Note: the PDK is modified. The flow below ran on IHP SG13G2 with a modified .lib file, in which the cells' delays, pin capacitances and power were randomly rescaled. The results are therefore not those of the original IHP SG13G2. The other PDK files (.lef, .gds, wire RC) are unchanged.

**config.mk**
```make
export PLATFORM = ihp-sg13g2
export DESIGN_NAME = boot_loader
export DESIGN_NICKNAME = d
export VERILOG_FILES = /design/src/rtl/boot_loader.sv
export SDC_FILE = /design/constraint.sdc
export NUM_CORES = 1
export LEC_CHECK = 0
export BUFFER_PORTS_ARGS = -buffer_cell sg13g2_buf_2
export CAP_MARGIN = 20
export CORE_MARGIN = 22
export CORE_UTILIZATION = 59
export DETAILED_ROUTE_END_ITERATION = 16
export LIB_FILES = /design/modified/sg13g2_stdcell_typ_1p20V_25C.lib
export PLACE_DENSITY = 0.89
export SYNTH_ARGS = -nofsm -noshare
export SYNTH_HDL_FRONTEND = slang
export SYNTH_SLANG_ARGS = --single-unit
```
**constraint.sdc**
```tcl
create_clock -name clk_i -period 1.5 [get_ports clk_i]
set_input_delay 0.075 -clock clk_i [delete_from_list [all_inputs] [get_ports clk_i]]
set_output_delay 0.075 -clock clk_i [all_outputs]
set_load 0.02 [all_outputs]
```
**src/rtl/boot_loader.sv**
```systemverilog
// Boot sequencer: holds the core in reset, streams a little-endian program image
// into instruction memory, verifies an 8-bit payload checksum, then releases the core.
module boot_loader #(
    parameter int ADDR_WIDTH = 10,
    parameter int TIMEOUT    = 1000
) (
    input  logic                  clk_i,
    input  logic                  rst_in,
    input  logic [7:0]            byte_i,
    input  logic                  byte_valid_i,
    output logic                  byte_ready_o,
    input  logic                  reload_i,
    output logic [ADDR_WIDTH-1:0] mem_addr_o,
    output logic [31:0]           mem_din_o,
    output logic                  mem_we_o,
    output logic [3:0]            mem_be_o,
    output logic                  core_rst_no,
    output logic                  busy_o,
    output logic                  err_o
);

    localparam int          CW    = ADDR_WIDTH + 1;
    localparam int          TW    = $clog2(TIMEOUT + 1);
    localparam logic [31:0] DEPTH = 32'd1 << ADDR_WIDTH;

    typedef enum logic [2:0] {
        S_HDR0,
        S_HDR1,
        S_DATA,
        S_CSUM,
        S_RUN,
        S_ERROR
    } state_t;

    state_t                r_state;
    logic [TW-1:0]         r_tcnt;
    logic [CW-1:0]         r_wcnt;
    logic [1:0]            r_idx;
    logic [7:0]            r_acc;
    logic [7:0]            r_cnt_lo;
    logic [15:0]           r_nwords;
    logic [23:0]           r_word;
    logic [ADDR_WIDTH-1:0] r_addr;
    logic [31:0]           r_din;
    logic                  r_we;
    logic                  r_core_rst_n;

    logic                  w_ready;
    logic                  w_xfer;
    logic [15:0]           w_nwords;
    logic [CW-1:0]         w_wcnt_nxt;
    logic                  w_last_word;

    assign w_ready     = (r_state == S_HDR0) || (r_state == S_HDR1) ||
                         (r_state == S_DATA) || (r_state == S_CSUM);
    assign w_xfer      = byte_valid_i && w_ready;
    assign w_nwords    = {byte_i, r_cnt_lo};
    assign w_wcnt_nxt  = r_wcnt + 1'b1;
    assign w_last_word = (32'(w_wcnt_nxt) == 32'(r_nwords));

    always_ff @(posedge clk_i or negedge rst_in) begin
        if (!rst_in) begin
            r_state      <= S_HDR0;
            r_tcnt       <= '0;
            r_wcnt       <= '0;
            r_idx        <= '0;
            r_acc        <= '0;
            r_cnt_lo     <= '0;
            r_nwords     <= '0;
            r_word       <= '0;
            r_addr       <= '0;
            r_din        <= '0;
            r_we         <= 1'b0;
            r_core_rst_n <= 1'b0;
        end else begin
            r_we         <= 1'b0;
            // Core reset trails RUN by one cycle on entry and drops with the reload sample.
            r_core_rst_n <= (r_state == S_RUN) && !reload_i;
            case (r_state)
                S_HDR0: begin
                    if (w_xfer) begin
                        r_cnt_lo <= byte_i;
                        r_state  <= S_HDR1;
                    end else if (r_tcnt == TW'(TIMEOUT - 1)) begin
                        r_state <= S_RUN;
                    end else begin
                        r_tcnt <= r_tcnt + 1'b1;
                    end
                end
                S_HDR1: begin
                    if (w_xfer) begin
                        r_nwords <= w_nwords;
                        if (w_nwords == 16'd0)
                            r_state <= S_CSUM;
                        else if (32'(w_nwords) > DEPTH)
                            r_state <= S_ERROR;
                        else
                            r_state <= S_DATA;
                    end
                end
                S_DATA: begin
                    if (w_xfer) begin
                        r_acc <= r_acc + byte_i;
                        if (r_idx == 2'd3) begin
                            r_we   <= 1'b1;
                            r_din  <= {byte_i, r_word};
                            r_addr <= r_wcnt[ADDR_WIDTH-1:0];
                            r_wcnt <= w_wcnt_nxt;
                            r_idx  <= 2'd0;
                            if (w_last_word)
                                r_state <= S_CSUM;
                        end else begin
                            r_word[8*r_idx +: 8] <= byte_i;
                            r_idx                <= r_idx + 2'd1;
                        end
                    end
                end
                S_CSUM: begin
                    if (w_xfer)
                        r_state <= (byte_i == r_acc) ? S_RUN : S_ERROR;
                end
                S_RUN, S_ERROR: begin
                    if (reload_i) begin
                        r_state <= S_HDR0;
                        r_tcnt  <= '0;
                        r_wcnt  <= '0;
                        r_idx   <= '0;
                        r_acc   <= '0;
                    end
                end
                default: r_state <= S_ERROR;
            endcase
        end
    end

    assign byte_ready_o = w_ready;
    assign busy_o       = w_ready;
    assign err_o        = (r_state == S_ERROR);
    assign core_rst_no  = r_core_rst_n;
    assign mem_we_o     = r_we;
    assign mem_be_o     = {4{r_we}};
    assign mem_addr_o   = r_addr;
    assign mem_din_o    = r_din;

endmodule

```
**ihp-sg13g2_excerpts/config.mk**
```make
# From ihp-sg13g2/config.mk (excerpt)
# The design's config.mk overrides what is set with ?=.
export DONT_USE_CELLS += \
sg13g2_lgcp_1 \
sg13g2_sighold \
sg13g2_slgcp_1 \
sg13g2_dfrbp_2
export CORE_MARGIN ?= 17.5
export PLACE_DENSITY ?= 0.65
export MIN_ROUTING_LAYER    ?= Metal2
export MAX_ROUTING_LAYER    ?= Metal5
```
**ihp-sg13g2_excerpts/tech.lef**
```lef
# From ihp-sg13g2/lef/sg13g2_tech.lef (excerpt)
LAYER Metal2
  TYPE ROUTING ;
  DIRECTION VERTICAL ;
  PITCH 0.48 ;
  WIDTH 0.20 ;
END Metal2
LAYER Metal3
  TYPE ROUTING ;
  DIRECTION HORIZONTAL ;
  PITCH 0.42 ;
  WIDTH 0.20 ;
END Metal3
LAYER Metal4
  TYPE ROUTING ;
  DIRECTION VERTICAL ;
  PITCH 0.48 ;
  WIDTH 0.20 ;
END Metal4
LAYER Metal5
  TYPE ROUTING ;
  DIRECTION HORIZONTAL ;
  PITCH 0.42 ;
  WIDTH 0.20 ;
END Metal5
# From ihp-sg13g2/lef/sg13g2_stdcell.lef (excerpt)
SITE CoreSite
  CLASS CORE ;
  SIZE 0.48 BY 3.78 ;
END CoreSite
```
**ihp-sg13g2_excerpts/setRC.tcl**
```tcl
# From ihp-sg13g2/setRC.tcl (excerpt)
# Resistance in kohm and capacitance in pF, per um of wire. Final timing uses extracted values instead.
set_layer_rc -layer Metal2 -resistance 2.53519E-03 -capacitance 1.69121E-04
set_layer_rc -layer Metal3 -resistance 1.54329E-03 -capacitance 1.82832E-04
set_layer_rc -layer Metal4 -resistance 6.31424E-04 -capacitance 1.66454E-04
set_layer_rc -layer Metal5 -resistance 6.84051E-04 -capacitance 8.57431E-05
set_wire_rc -signal -resistance 2.07259E-03 -capacitance 1.73072E-04
set_wire_rc -clock -resistance 2.48603E-03 -capacitance 1.44812E-04
```
**ihp-sg13g2_excerpts/modified/cells.lib**
```liberty
/* modified .lib (not the original values) */
/* An excerpt, not the whole library; the values are the modified ones that the flow read. It holds,
   for a selection of cell families, the type with the most total area after synthesis of the first
   run. It also covers part of the worst setup path after synthesis of the first run. Some of that
   path's arcs have their delay table, with only the index points near the path's slews and loads.
   Of an arc's conditions, only those that set its delay on the path are kept. Further tables are
   examples, with their first few index points only. Everything else is left out. */
/* /design/modified/sg13g2_stdcell_typ_1p20V_25C.lib (modified) */
library (sg13g2_stdcell_typ_1p20V_25C) {
  delay_model : table_lookup;
  capacitive_load_unit (1,pf);
  leakage_power_unit : "1pW";
  time_unit : "1ns";
  voltage_unit : "1V";
  nom_voltage : 1.2;
  power_lut_template (POWER_7x7ds1) {
    variable_1 : input_transition_time;
    variable_2 : total_output_net_capacitance;
  }
  lu_table_template (TIMING_DELAY_7x7ds1) {
    variable_1 : input_net_transition;
    variable_2 : total_output_net_capacitance;
  }
  power_lut_template (passive_POWER_7x1ds1) {
    variable_1 : input_transition_time;
  }
  cell (sg13g2_a21o_1) {
    area : 12.7008;
    pin (X) {
      direction : "output";
      function : "((A1*A2)+B1)";
      timing () {
        related_pin : "A2";
        timing_sense : positive_unate;
        timing_type : combinational;
        when : "!B1";
        cell_fall (TIMING_DELAY_7x7ds1) {
          index_1 ("0.0186, 0.0966");
          index_2 ("0.001, 0.0234");
          values ( \
            "0.0955253, 0.156781", \
            "0.125214, 0.187095" \
          );
        }
      }
    }
    pin (A1) {
      direction : "input";
      capacitance : 0.0032611;
    }
    pin (A2) {
      direction : "input";
      capacitance : 0.00336881;
    }
    pin (B1) {
      direction : "input";
      capacitance : 0.00315796;
    }
  }
  cell (sg13g2_a21oi_1) {
    area : 9.072;
    cell_leakage_power : 115.622;
    pin (Y) {
      direction : "output";
      function : "!((A1*A2)+B1)";
    }
    pin (A1) {
      direction : "input";
      capacitance : 0.0036167;
    }
    pin (A2) {
      direction : "input";
      capacitance : 0.00365939;
    }
    pin (B1) {
      direction : "input";
      capacitance : 0.00345395;
    }
  }
  cell (sg13g2_a221oi_1) {
    area : 14.5152;
    pin (Y) {
      direction : "output";
      function : "!((A1*A2)+(B1*B2)+C1)";
      timing () {
        related_pin : "B1";
        timing_sense : negative_unate;
        timing_type : combinational;
        when : "(A1 * !A2 * B2 * !C1)";
        cell_rise (TIMING_DELAY_7x7ds1) {
          index_1 ("0.0186, 0.0966, 0.174");
          index_2 ("0.001, 0.0234");
          values ( \
            "0.0906638, 0.28142", \
            "0.116, 0.309652", \
            "0.134507, 0.334321" \
          );
        }
      }
      timing () {
        related_pin : "B2";
        timing_sense : negative_unate;
        timing_type : combinational;
        when : "(A1 * !A2 * B1 * !C1)";
        cell_rise (TIMING_DELAY_7x7ds1) {
          index_1 ("0.0186, 0.0966");
          index_2 ("0.001, 0.0234, 0.039");
          values ( \
            "0.101969, 0.291555, 0.421945", \
            "0.129454, 0.320711, 0.451417" \
          );
        }
      }
    }
    pin (A1) {
      direction : "input";
      capacitance : 0.00355986;
    }
    pin (A2) {
      direction : "input";
      capacitance : 0.00360296;
    }
    pin (B1) {
      direction : "input";
      capacitance : 0.00350944;
    }
    pin (B2) {
      direction : "input";
      capacitance : 0.00362471;
    }
    pin (C1) {
      direction : "input";
      capacitance : 0.00342708;
    }
  }
  cell (sg13g2_and2_1) {
    area : 9.072;
    cell_leakage_power : 97.7031;
    pin (X) {
      direction : "output";
      function : "(A*B)";
      timing () {
        related_pin : "A";
        timing_sense : positive_unate;
        timing_type : combinational;
        cell_fall (TIMING_DELAY_7x7ds1) {
          index_1 ("0.0186, 0.0966, 0.174");
          index_2 ("0.001, 0.0234, 0.039");
          values ( \
            "0.0552529, 0.110052, 0.144278", \
            "0.0881388, 0.144304, 0.178668", \
            "0.108636, 0.166372, 0.200938" \
          );
        }
      }
    }
    pin (A) {
      direction : "input";
      capacitance : 0.00241543;
    }
    pin (B) {
      direction : "input";
      capacitance : 0.00240931;
    }
  }
  cell (sg13g2_buf_1) {
    area : 7.2576;
    cell_leakage_power : 97.079;
    pin (X) {
      direction : "output";
      function : "A";
    }
    pin (A) {
      direction : "input";
      capacitance : 0.00212759;
    }
  }
  cell (sg13g2_buf_8) {
    area : 23.5872;
    pin (X) {
      direction : "output";
      function : "A";
      timing () {
        related_pin : "A";
        timing_sense : positive_unate;
        timing_type : combinational;
        cell_fall (TIMING_DELAY_7x7ds1) {
          index_1 ("0.0186, 0.0966");
          index_2 ("0.001, 0.1872");
          values ( \
            "0.0434982, 0.088723", \
            "0.0691366, 0.115196" \
          );
        }
      }
    }
    pin (A) {
      direction : "input";
      capacitance : 0.00805183;
    }
  }
  cell (sg13g2_dfrbpq_1) {
    area : 48.9888;
    cell_leakage_power : 423.728;
    pin (Q) {
      direction : "output";
      function : "IQ";
      timing () {
        related_pin : "CLK";
        timing_sense : non_unate;
        timing_type : rising_edge;
        cell_fall (TIMING_DELAY_7x7ds1) {
          index_1 ("0.0186, 0.0966");
          index_2 ("0.001, 0.0234, 0.039");
          values ( \
            "0.0817711, 0.110833, 0.129177", \
            "0.101704, 0.130832, 0.14925" \
          );
        }
      }
    }
    pin (CLK) {
      direction : "input";
      capacitance : 0.00290816;
      internal_power () {
        rise_power (passive_POWER_7x1ds1) {
          index_1 ("0.0186, 0.0966");
          values ( \
            "0.0127038, 0.0122596" \
          );
        }
      }
    }
    pin (D) {
      direction : "input";
      capacitance : 0.0014906;
    }
    pin (RESET_B) {
      direction : "input";
      capacitance : 0.00534099;
    }
    ff (IQ,IQN) {
      clear : "RESET_B'";
      clocked_on : "CLK";
      next_state : "D";
    }
  }
  cell (sg13g2_inv_1) {
    area : 5.4432;
    cell_leakage_power : 38.432;
    pin (Y) {
      direction : "output";
      function : "!(A)";
      timing () {
        related_pin : "A";
        timing_sense : negative_unate;
        timing_type : combinational;
        cell_rise (TIMING_DELAY_7x7ds1) {
          index_1 ("0.0186, 0.0966, 0.174");
          index_2 ("0.001, 0.0234, 0.039");
          values ( \
            "0.0195365, 0.0806521, 0.12173", \
            "0.0378417, 0.12101, 0.163725", \
            "0.0469863, 0.152978, 0.200675" \
          );
        }
      }
    }
    pin (A) {
      direction : "input";
      capacitance : 0.00298215;
    }
  }
  cell (sg13g2_mux2_1) {
    area : 18.144;
    cell_leakage_power : 231.559;
    pin (X) {
      direction : "output";
      function : "(!S*A0)+(S*A1)";
      timing () {
        related_pin : "A0";
        timing_sense : positive_unate;
        timing_type : combinational;
        cell_rise (TIMING_DELAY_7x7ds1) {
          index_1 ("0.0186, 0.0966, 0.174");
          index_2 ("0.001, 0.0234");
          values ( \
            "0.049768, 0.0942547", \
            "0.0721395, 0.116836", \
            "0.0873632, 0.132622" \
          );
        }
      }
      internal_power () {
        related_pin : "S";
        rise_power (POWER_7x7ds1) {
          index_1 ("0.0186, 0.0966");
          index_2 ("0.001, 0.0234, 0.039");
          values ( \
            "0.00907677, 0.00945737, 0.00948487", \
            "0.00898543, 0.00934673, 0.00940513" \
          );
        }
      }
    }
    pin (A0) {
      direction : "input";
      capacitance : 0.00266933;
    }
    pin (A1) {
      direction : "input";
      capacitance : 0.00276923;
    }
    pin (S) {
      direction : "input";
      capacitance : 0.0048483;
    }
  }
  cell (sg13g2_nand2_1) {
    area : 7.2576;
    cell_leakage_power : 77.1833;
    pin (Y) {
      direction : "output";
      function : "!(A*B)";
      timing () {
        related_pin : "A";
        timing_sense : negative_unate;
        timing_type : combinational;
        cell_rise (TIMING_DELAY_7x7ds1) {
          index_1 ("0.0186, 0.0966, 0.174");
          index_2 ("0.001, 0.0234, 0.039");
          values ( \
            "0.0131764, 0.050379, 0.0754557", \
            "0.0253492, 0.0751175, 0.101089", \
            "0.031424, 0.0947186, 0.123792" \
          );
        }
      }
    }
    pin (A) {
      direction : "input";
      capacitance : 0.00279935;
    }
    pin (B) {
      direction : "input";
      capacitance : 0.00288878;
    }
  }
  cell (sg13g2_nor2_1) {
    area : 7.2576;
    cell_leakage_power : 60.5342;
    pin (Y) {
      direction : "output";
      function : "!(A+B)";
      timing () {
        related_pin : "A";
        timing_sense : negative_unate;
        timing_type : combinational;
        cell_rise (TIMING_DELAY_7x7ds1) {
          index_1 ("0.0186, 0.0966, 0.174");
          index_2 ("0.001, 0.0234, 0.039");
          values ( \
            "0.0314609, 0.129688, 0.197022", \
            "0.049208, 0.15303, 0.220591", \
            "0.058851, 0.173397, 0.241819" \
          );
        }
      }
    }
    pin (A) {
      direction : "input";
      capacitance : 0.00383126;
    }
    pin (B) {
      direction : "input";
      capacitance : 0.00367802;
    }
  }
  cell (sg13g2_o21ai_1) {
    area : 9.072;
    cell_leakage_power : 75.984;
    pin (Y) {
      direction : "output";
      function : "!((A1+A2)*B1)";
      timing () {
        related_pin : "A2";
        timing_sense : negative_unate;
        timing_type : combinational;
        cell_fall (TIMING_DELAY_7x7ds1) {
          index_1 ("0.174, 0.3294");
          index_2 ("0.001, 0.0234, 0.039");
          values ( \
            "0.0451628, 0.118591, 0.15945", \
            "0.0541811, 0.146525, 0.192304" \
          );
        }
      }
      internal_power () {
        related_pin : "B1";
        rise_power (POWER_7x7ds1) {
          index_1 ("0.0186, 0.0966");
          index_2 ("0.001, 0.0234, 0.039");
          values ( \
            "0.00260647, 0.00339688, 0.00338515", \
            "0.00237043, 0.00303362, 0.0030936" \
          );
        }
      }
    }
    pin (A1) {
      direction : "input";
      capacitance : 0.00407958;
    }
    pin (A2) {
      direction : "input";
      capacitance : 0.00404213;
    }
    pin (B1) {
      direction : "input";
      capacitance : 0.00388365;
    }
  }
  cell (sg13g2_or3_1) {
    area : 12.7008;
    cell_leakage_power : 70.7153;
    pin (X) {
      direction : "output";
      function : "(A+B+C)";
      timing () {
        related_pin : "A";
        timing_sense : positive_unate;
        timing_type : combinational;
        cell_rise (TIMING_DELAY_7x7ds1) {
          index_1 ("0.0186, 0.0966, 0.174");
          index_2 ("0.001, 0.0234");
          values ( \
            "0.0438984, 0.089894", \
            "0.0717006, 0.117964", \
            "0.0906025, 0.137609" \
          );
        }
      }
    }
    pin (A) {
      direction : "input";
      capacitance : 0.0025164;
    }
    pin (B) {
      direction : "input";
      capacitance : 0.0024518;
    }
    pin (C) {
      direction : "input";
      capacitance : 0.00233099;
    }
  }
  cell (sg13g2_xnor2_1) {
    area : 14.5152;
    cell_leakage_power : 112.965;
    pin (Y) {
      direction : "output";
      function : "!(A^B)";
      timing () {
        related_pin : "A";
        timing_sense : non_unate;
        timing_type : combinational;
        cell_rise (TIMING_DELAY_7x7ds1) {
          index_1 ("0.0186, 0.0966, 0.174");
          index_2 ("0.001, 0.0234");
          values ( \
            "0.0380773, 0.13049", \
            "0.0573565, 0.153008", \
            "0.069333, 0.172457" \
          );
        }
      }
    }
    pin (A) {
      direction : "input";
      capacitance : 0.00775807;
    }
    pin (B) {
      direction : "input";
      capacitance : 0.00702187;
    }
  }
}
```
# results with the modified .lib
### Word-level counts from Yosys, hierarchy flattened

Index checks and enable logic that the tools add are counted.

| storage, ports and cells | value |
|---|---|
| flip-flop bits (word level) | 126 |
| output and inout port bits | 51 |
| word-level logic and storage cells | 89 |
| input port bits | 12 |

| cells by class | value |
|---|---|
| reduce and logical (&&, ||, !) cells | 19 |
| order comparisons | 1 |
| multiplexer cells | 31 |
| add/sub/neg operators | 5 |
| shift-type cells | 2 |
| equal/unequal tests | 18 |
| bitwise logic cells | 1 |

Operators with widths:

| cell | count |
|---|---|
| 5-bit negator with 34-bit output | 1 |
| 8-bit by 34-bit variable shift with 24-bit output (first input constant) | 1 |
| 8-bit by 34-bit variable part select with 24-bit output | 1 |
| 11-bit two-way mux | 3 |
| 10-bit two-way mux | 3 |
| 3-bit two-way mux | 10 |
| 24-bit bitwise mux | 1 |
| 11-bit one-hot mux with 2 select lines | 1 |
| 10-bit one-hot mux with 2 select lines | 1 |
| 11-bit by 16-bit equality test with 1-bit output | 1 |
| 16-bit by 11-bit > comparator with 1-bit output (second input constant) | 1 |
| 16-bit zero test | 1 |
| 8-bit two-way mux | 2 |
| 8-bit one-hot mux with 2 select lines | 1 |
| 3-bit one-hot mux with 5 select lines | 1 |
| 2-bit inequality test (second input constant) | 7 |
| 11-bit by 1-bit adder with 11-bit output (second input constant) | 1 |
| 10-bit by 1-bit adder with 10-bit output (second input constant) | 1 |
| 10-bit equality test (second input constant) | 1 |
| 3-bit AND reduction | 3 |
| 8-bit adder | 1 |
| 8-bit equality test | 1 |
| 4-bit AND reduction | 2 |
| 7-bit AND reduction | 1 |
| 18 further kinds | 30 |

### Logic depth before layout (Yosys ltp)

Gate-level depths: netlist of the first run.

| logic depth | value |
|---|---|
| word-level depth | 7 |
| depth in mapped cells | 11 |
| gate-level depth less buffers | 8 |

### Worst setup path before layout of the first run

OpenSTA, ideal clock, no wires.

| path | value |
|---|---|
| path type | flip-flop to flip-flop |
| from | reg r_acc[0] |
| to | reg r_acc[7] |
| setup time | 0.063 ns |
| setup slack | 0.376 ns |
| stages on the path, launching flop included | 10 |
| data arrival time | 1.061 ns |
| clock period less this slack | 1.124 ns |
| cell sequence | dfrbpq_1 -> buf_8 -> a21o_1 -> a221oi_1 -> o21ai_1 -> a221oi_1 -> o21ai_1 -> and2_1 -> a221oi_1 -> o21ai_1 |

| between the ends | value |
|---|---|
| cells in the longest elaborated chain, start to end | 3 |

RTL lines:

| what | line | RTL |
|---|---|---|
| start, declared | 39 | `logic [7:0] r_acc;` |
| start signal, assigned | 103 | `r_acc <= r_acc + byte_i;` |
| 8-bit adder | 103 |  |
| 8-bit two-way mux | 102 | `if (w_xfer) begin` |
| 8-bit one-hot mux with 2 select lines | 79 | `case (r_state)` |

No other way between the ends. The select of a mux whose other input is x is not followed.
A chain may end at the register's enable or synchronous reset.

### Worst setup path in the final report of the first run

| path | value |
|---|---|
| from | reg r_wcnt[2] |
| to | reg r_state[0] |

| between the ends | value |
|---|---|
| cells in the longest elaborated chain, start to end | 4 |

RTL lines:

| what | line | RTL |
|---|---|---|
| start, declared | 37 | `logic [CW-1:0] r_wcnt;` |
| start signal, assigned | 108 | `r_wcnt <= w_wcnt_nxt;` |
| 11-bit by 1-bit adder with 11-bit output | 58 | `assign w_wcnt_nxt = r_wcnt + 1'b1;` |
| 11-bit by 16-bit equality test with 1-bit output | 59 | `assign w_last_word = (32'(w_wcnt_nxt) == 32'(r_nwords));` |
| 2-bit inequality test (no line) | -- |  |
| 7-bit AND reduction (no line) | -- |  |
| end signal, assigned | 120 | `r_state <= (byte_i == r_acc) ? S_RUN : S_ERROR;` |
| end, declared | 35 | `state_t r_state;` |

No other way between the ends.

### Use of the excerpt's cells after synthesis of the first run

Cells by type:

| cell | count | total area (µm²) |
|---|---|---|
| dfrbpq_1 | 126 | 6172.6 |
| mux2_1 | 89 | 1614.8 |
| o21ai_1 | 58 | 526.2 |
| buf_1 | 43 | 312.1 |
| xnor2_1 | 19 | 275.8 |
| nor2_1 | 35 | 254.0 |
| a21oi_1 | 27 | 244.9 |
| nand2_1 | 32 | 232.2 |
| buf_8 | 8 | 188.7 |
| and2_1 | 10 | 90.7 |
| a221oi_1 | 6 | 87.1 |
| inv_1 | 16 | 87.1 |
| a21o_1 | 6 | 76.2 |
| or3_1 | 4 | 50.8 |
| types not in the excerpt (17) | 75 | 812.8 |
| total | 554 | 11026.1 |

### Cell delays on the worst setup path before layout of the first run

OpenSTA, ideal clock, no wires.

| start of the path | value |
|---|---|
| path type | flip-flop to flip-flop |
| launch clock arrival | 0.0000 ns |

Arc by arc:

| cell | timing arc | edge in and out | input slew (ns) | load (pF) | arc delay (ns) | output arrival (ns) |
|---|---|---|---|---|---|---|
| dfrbpq_1 | CLK to Q | rise to fall | 0.0000 | 0.0079 | 0.0860 | 0.0860 |
| buf_8 | A to X | fall to fall | 0.0182 | 0.0172 | 0.0473 | 0.1333 |
| a21o_1 | A2 to X | fall to fall | 0.0152 | 0.0072 | 0.1110 | 0.2443 |
| a221oi_1 | B2 to Y | fall to rise | 0.0376 | 0.0198 | 0.2683 | 0.5126 |
| o21ai_1 | A2 to Y | rise to fall | 0.2968 | 0.0072 | 0.0766 | 0.5892 |
| a221oi_1 | B2 to Y | fall to rise | 0.0515 | 0.0078 | 0.1713 | 0.7605 |
| o21ai_1 | B1 to Y | rise to fall | 0.1585 | 0.0061 | 0.0540 | 0.8145 |
| and2_1 | A to X | fall to fall | 0.0424 | 0.0105 | 0.0887 | 0.9032 |
| a221oi_1 | B1 to Y | fall to rise | 0.0421 | 0.0040 | 0.1239 | 1.0271 |
| o21ai_1 | B1 to Y | rise to fall | 0.1135 | 0.0015 | 0.0338 | 1.0609 |

| end of the path | value |
|---|---|
| data arrival time | 1.0609 ns |
| data required time | 1.4369 ns |
| setup slack | 0.3760 ns |

# results with the modified .lib
==> impl_metrics.toml, run 1 <==
[placed_design]
dp_hpwl_um = 14200
placed_area_um2 = 11400
dp_cells = 616
routabilityCongestion = 0.518
io_buffers = 62

[detailed_routing]
wl_metal2_um = 11000
drt_wl_total_um = 20000
antenna_left = 0
drcViolationCount = 0
wl_metal3_um = 7990
drt_iter0_drc = 339
drt_pre_antenna_iters = 5
via_per_inst = 6.63
wire_per_inst_um = 29.5
via_count = 4489
wl_metal4_um = 973

[global_route]
grt_pass1_wl_um = 31200
antenna_found_initial = 0
globalRouteOverflowTotal = 0
grt_pass1_vias = 4543
gr-usage-all-layers_pct = 8.19
grt_max_degree = 17

[setup_path]
cp_num_cells = 8
rr_endpoint = "r_state[0]"
cpMostUsedCell = "o21ai_1"
crit_slowest_cell = "and4_1"
crit_fanout = 7
crit_family = "simple AND/OR/NAND/NOR gates"
arrival_ps = 1430
reg2reg_depth = 8
cp_cell_sequence = "and4_1 > nand4_1 > nor2_1 > o21ai_1 > a221oi_1 > nand2_1 > o21ai_1 > a21o_1"
required_ps = 1700
critPathKind = "reg -> reg"
cp_num_buf_inv = 0
critPathMaxStageDelay_ps = 270
setup.worst_path.start_class = "flop"
reg2reg_slack_ps = 280
end_kind = "flop"
regToRegStartpoint = "r_wcnt[2]"

[finish]
fin_nets = 689
final_area_um2 = 12500
n_antenna_cell = 0
syn_to_final_growth_pct = 13.1
drive_gt1_share_pct = 17.0
fin_cells = 677

[logic_synthesis]
synth_most_common_cell = "dfrbpq_1"
syn_area_um2 = 11000
synth_seq_cells = 126
syn_avg_cell_area_um2 = 19.9
synth_fp_nets = 566
synthFlopType = "dfrbpq_1"
ys_warn_count = 1
netlist_instances = 554
yosys.cell_types.count = 31
synthTopCellsByCount = "126 x dfrbpq_1, 89 x mux2_1, 58 x o21ai_1"
synth_top_area_cell = "dfrbpq_1"
ys_seq_area_share_pct = 56.0
synthTopCellsByArea = "dfrbpq_1 56%, mux2_1 15%, o21ai_1 4.8%, buf_1 2.8%, xnor2_1 2.5%"
yosys.area.top_type_share_pct = 56.0

[floorplan]
design.core.area_um2 = 18000
pin_count = 63
die_w_um = 181
n_tap_cell = 0
num_rows = 35
die_h_um = 181
start_util_pct = 61.1
fp.dieArea_um2 = 32700

[clock_tree]
cts_buffers = 49
clock-sinks = 126
cts_setup_buffers = 0
hold_buffers = 9
path_clk_slew_ps = 30
cts_resized = 0
root_buffer = "buf_4"
clock_latency_ps = 270
cts_tree = "done"
clockBufferDepth = 3
htree_levels = 5

[pwr]
cellLeakagePower_uw = 0.325
power_density_nw_per_um2 = 872
peakVddDrop_mv = 12.8

[timing]
max_slew_margin_pct = 88.0
finClkSkew_ps = 10.1
hold_ws_ps = 49.6
fin_crit_ps = 1220
fmax_mhz = 818
drv_fanout = 1
timing.final.crit_share_pct = 81.5
hold_viol = 0
rsz0062_at_grt = "no"
tightest_slew_ps = 300
drv_slew = 0
setup_violations = 0
final.setup.tns_ps = 0

[flow_run]
drv_cap = 0

[hold_path]
hold_start = "byte_i[4]"
hold_end = "r_word[20]"
hold_path_class = "in -> reg"
hold_depth = 3

[run_status]
status = "complete, but fails checks"
violations = "fanout limit"
where the power goes:
group	switching, uW	internal, uW
Combinational	581	644
Clock	964	2490
Sequential	252	5940
Total	1800	9080
worst min-delay path, stage by stage:
cell    delay, ps
buf_2          40
buf_1         100
mux2_1         90
layer usage:
layer / vias to the layer above / global-route usage (%) / share of wire, %
Metal4: 0 / 0.0273 / 4.9
Metal3: 187 / 11.6 / 40
Metal2: 2051 / 22.4 / 55
Metal5: - / 0 / 0
Metal1: 2251 / - / -
cells by family after synthesis:
kind of cell    synth area share (%)
mux                             14.6
xor+xnor                        3.69
simple gates                    11.3
flops                           56.0
buf+inv                         5.81
compound gates                  8.57
state kept, by name, indices dropped and copies added (netlist names):
name,flops
r_tcnt,10
r_word,24
r_wcnt,11
r_cnt_lo,8
r_idx,2
mem_din_o,32
mem_we_o,1
r_state,3
r_nwords,16
core_rst_no,1
r_acc,8
mem_addr_o,10
final cells by class:
class                      instances  area, um2
multi-input combinational        357       4210
inverter                          16       87.1
timing repair buffer             127       1130
clock buffer                      49        856
fill                             750       5560
clock inverter                     2       10.9
sequential                       126       6170
worst max path at each step:
stage	startpoint	to	slack (ps)
CTS	r_wcnt[2]	r_state[0]	290
detailed placement	r_wcnt[2]	r_state[0]	290
global route	r_wcnt[2]	r_state[0]	180
global placement	r_wcnt[2]	r_state[0]	320
finish	r_wcnt[2]	r_state[0]	280
floorplan	r_acc[0]	r_acc[7]	380
per-stage QoR:
stage / worst slack [ps] / utilization, % / total power [uW]
after floorplan: 376 / - / 7100
after global placement: 319 / 63.4 / 7330
after detailed placement: 289 / 63.4 / 7410
after CTS: 291 / 69.1 / 10900
after global routing: 185 / 69.2 / 11200
final: 277 / 69.2 / 10900
placed cells by master, fill, tap and decap left out:
master | netlist | final
and4_1 | 1 | 1
nand3_1 | 10 | 10
or3_1 | 4 | 4
or2_2 | 1 | 1
mux2_1 | 89 | 89
nor3_1 | 9 | 9
nand2b_1 | 10 | 10
a21oi_1 | 27 | 27
buf_1 | 43 | 54
nor4_1 | 7 | 7
a22oi_1 | 1 | 1
nor2_1 | 35 | 35
nor2_2 | 1 | 1
and3_1 | 2 | 2
nand2_1 | 32 | 32
a221oi_1 | 6 | 6
buf_4 | 3 | 34
inv_1 | 16 | 18
nand4_1 | 10 | 10
o21ai_1 | 58 | 58
xnor2_1 | 19 | 19
dlygate4sd3_1 | 0 | 10
buf_8 | 8 | 16
nor3_2 | 1 | 1
or2_1 | 1 | 1
and2_1 | 10 | 10
a21o_1 | 6 | 6
nand3b_1 | 3 | 3
nor2b_1 | 5 | 5
xor2_1 | 9 | 9
dfrbpq_1 | 126 | 126
buf_2 | 1 | 62
Power figures use the tool's default switching activity.
==> run 2: changes to the inputs <==
--- a/config.mk
+++ b/config.mk
@@ -5,10 +5,11 @@
 export SDC_FILE = /design/constraint.sdc
 export NUM_CORES = 1
 export LEC_CHECK = 0
+export ABC_AREA = 1
 export BUFFER_PORTS_ARGS = -buffer_cell sg13g2_buf_2
 export CAP_MARGIN = 20
 export CORE_MARGIN = 22
-export CORE_UTILIZATION = 59
+export CORE_UTILIZATION = 58
 export DETAILED_ROUTE_END_ITERATION = 16
 export LIB_FILES = /design/modified/sg13g2_stdcell_typ_1p20V_25C.lib
 export PLACE_DENSITY = 0.89
==> constraint.sdc (replaced) <==
create_clock -name clk_i -period 1.3 [get_ports clk_i]
set_input_delay 0.065 -clock clk_i [delete_from_list [all_inputs] [get_ports clk_i]]
set_output_delay 0.065 -clock clk_i [all_outputs]
set_load 0.02 [all_outputs]
# results with the modified .lib
==> impl_metrics.toml, run 2 <==
[logic_synthesis]
synth_most_common_cell = "nand2_1"
synthTopCellsByArea = "dfrbpq_1 58%, nand2_1 10%, o21ai_1 8.6%, mux2_1 4.1%, nand3_1 3.5%"
syn_avg_cell_area_um2 = 16.9
synth_top_area_cell = "dfrbpq_1"
synth_comb_area_leader = "simple AND/OR/NAND/NOR gates"
netlist_instances = 624
yosys.area.top_type_share_pct = 58.4
synthTopCellsByCount = "149 x nand2_1, 126 x dfrbpq_1, 100 x o21ai_1"
syn_area_um2 = 10600
synth_seq_cells = 126
ys_seq_area_share_pct = 58.4
synth_fp_nets = 636
synth_compound_area_share_pct = 9.46
yosys.cell_types.count = 26
yosys.area_share.xor_xnor_pct = 1.37
ys_warn_count = 1
synthFlopType = "dfrbpq_1"
synth-simple-area-share_pct = 20.3
synthMuxAreaShare_pct = 4.12

[run_status]
status = "complete, but fails checks"
violations = "fanout limit"

[floorplan]
fp.dieArea_um2 = 32000
die_w_um = 179
num_rows = 35
pin_count = 63
design.core.area_um2 = 17800
die_h_um = 179
n_tap_cell = 0
start_util_pct = 59.2

[timing]
drv_slew = 0
fmax_mhz = 833
fin_crit_ps = 1200
timing.final.crit_share_pct = 92.4
max_slew_margin_pct = 90.0
setup_violations = 0
tightest_slew_ps = 251
hold_viol = 0
final.setup.tns_ps = 0
drv_fanout = 1
rsz0062_at_grt = "no"
finClkSkew_ps = 3.57

[pwr]
power_density_nw_per_um2 = 1330
peakVddDrop_mv = 19.2
cellLeakagePower_uw = 0.325

[detailed_routing]
wire_per_inst_um = 27.1
drt_pre_antenna_iters = 4
drt_wl_total_um = 20700
drcViolationCount = 0
wl_metal4_um = 1200
wl_metal2_um = 11400
via_per_inst = 6.43
via_count = 4927
antenna_left = 0
wl_metal3_um = 8080
drt_iter0_drc = 228

[setup_path]
crit_fanout = 8
required_ps = 1510
critPathKind = "reg -> reg"
arrival_ps = 1410
end_kind = "flop"
setup.worst_path.start_class = "flop"

[finish]
largest_register_ffs = 32
layout_commonest_cell = "nand2_1"
syn_to_final_growth_pct = 15.3
fill_cells = 765
final_area_um2 = 12200
final_cell_mix = "149 x nand2_1, 126 x dfrbpq_1, 100 x o21ai_1, 67 x buf_2, 60 x inv_1"
drive_gt1_share_pct = 18.5
fin_nets = 778
n_antenna_cell = 0

[global_route]
globalRouteOverflowTotal = 0
gr-usage-all-layers_pct = 8.87
grt_pass1_wl_um = 32600
grt_pass1_vias = 4917
grt_max_degree = 17
antenna_found_initial = 0

[hold_path]
hold_path_class = "in -> reg"

[clock_tree]
clockBufferDepth = 3
path_clk_slew_ps = 30
cts_buffers = 49
root_buffer = "buf_4"
htree_levels = 5
clock_latency_ps = 270
cts_tree = "done"
clock-sinks = 126
cts_resized = 0

[placed_design]
io_buffers = 62
routabilityCongestion = 0.518
dp_hpwl_um = 14300
placed_area_um2 = 11200

[flow_run]
drv_cap = 0
## run 2: changes by cell type in the layout (fill, tap and decap cells not counted), sizes merged, moves of 13 or more
cell,before,now
nand3,10,41
nor2,36,23
a21oi,27,6
o21ai,58,100
mux2,89,24
nand2,32,161
inv,18,69
## run 2: layer usage
metal | track usage [%] | up-vias | part of all wire, %
Metal1 | - | 2416 | -
Metal2 | 24.0 | 2290 | 55
Metal3 | 12.5 | 217 | 39
Metal4 | 0.346 | 4 | 5.8
Metal5 | 0 | - | 0.17
## run 2: area by class of cell
class / count / area [um2] / area share, %
Inverter: 67 / 399 / 3.28
Sequential cell: 126 / 6170 / 50.6
Multi-Input combinational cell: 408 / 3730 / 30.6
Timing Repair Buffer: 114 / 1020 / 8.37
Clock buffer: 49 / 856 / 7.03
Clock inverter: 2 / 10.9 / 0.0893
## run 2: metrics by stage
step	hold slack (ps)	instances	util, %	setup WS (ps)	power, uW
2_1_floorplan	116	624	-	448	11000
3_3_place_gp	144	708	62.8	207	12000
3_5_place_dp	147	708	62.8	145	12200
4_1_cts	9.95	766	68.3	133	16200
5_1_grt	24.7	766	68.3	49.5	16800
6_report	25.9	766	68.3	99.3	16300
## run 2: timing repair
action,4_1_cts,5_1_grt
setup buffers,0,0
hold endpoints to repair,8,0
hold buffers,7,0
## run 2: cells by family after synthesis
group,count (synthesis)
compound gates,109
xor+xnor,10
buf+inv,90
flops,126
mux,24
simple gates,265
## run 2: critical path, stage by stage, from the launching register on
cell	delay, ps
dfrbpq_1	180
inv_8	40
nor3_2	120
inv_2	60
o21ai_1	120
inv_2	60
nand2_2	60
inv_4	40
nor2_2	130
nor2_2	50
inv_2	60
buf_2	110
a21o_1	110
## run 2: path summary, 6_finish.rpt
kind                                  to           from  slack (ps)  depth (start not counted)
setup / recovery               r_wcnt[0]     r_state[1]         100                         12
hold / removal                  r_acc[4]      byte_i[3]          30                          5
setup reg to reg               r_wcnt[0]     r_state[1]         100                         12
hold reg to reg            mem_addr_o[2]  mem_addr_o[2]         150                          2
max in group asynchronous      r_word[2]         rst_in         690                          5
min in group asynchronous  mem_din_o[23]         rst_in         180                          2
## run 2: power breakdown
| part | switching [uW] | internal (uW) |
|---|---|---|
| Combinational | 1950 | 1710 |
| Sequential | 527 | 8060 |
| Clock | 1130 | 2880 |
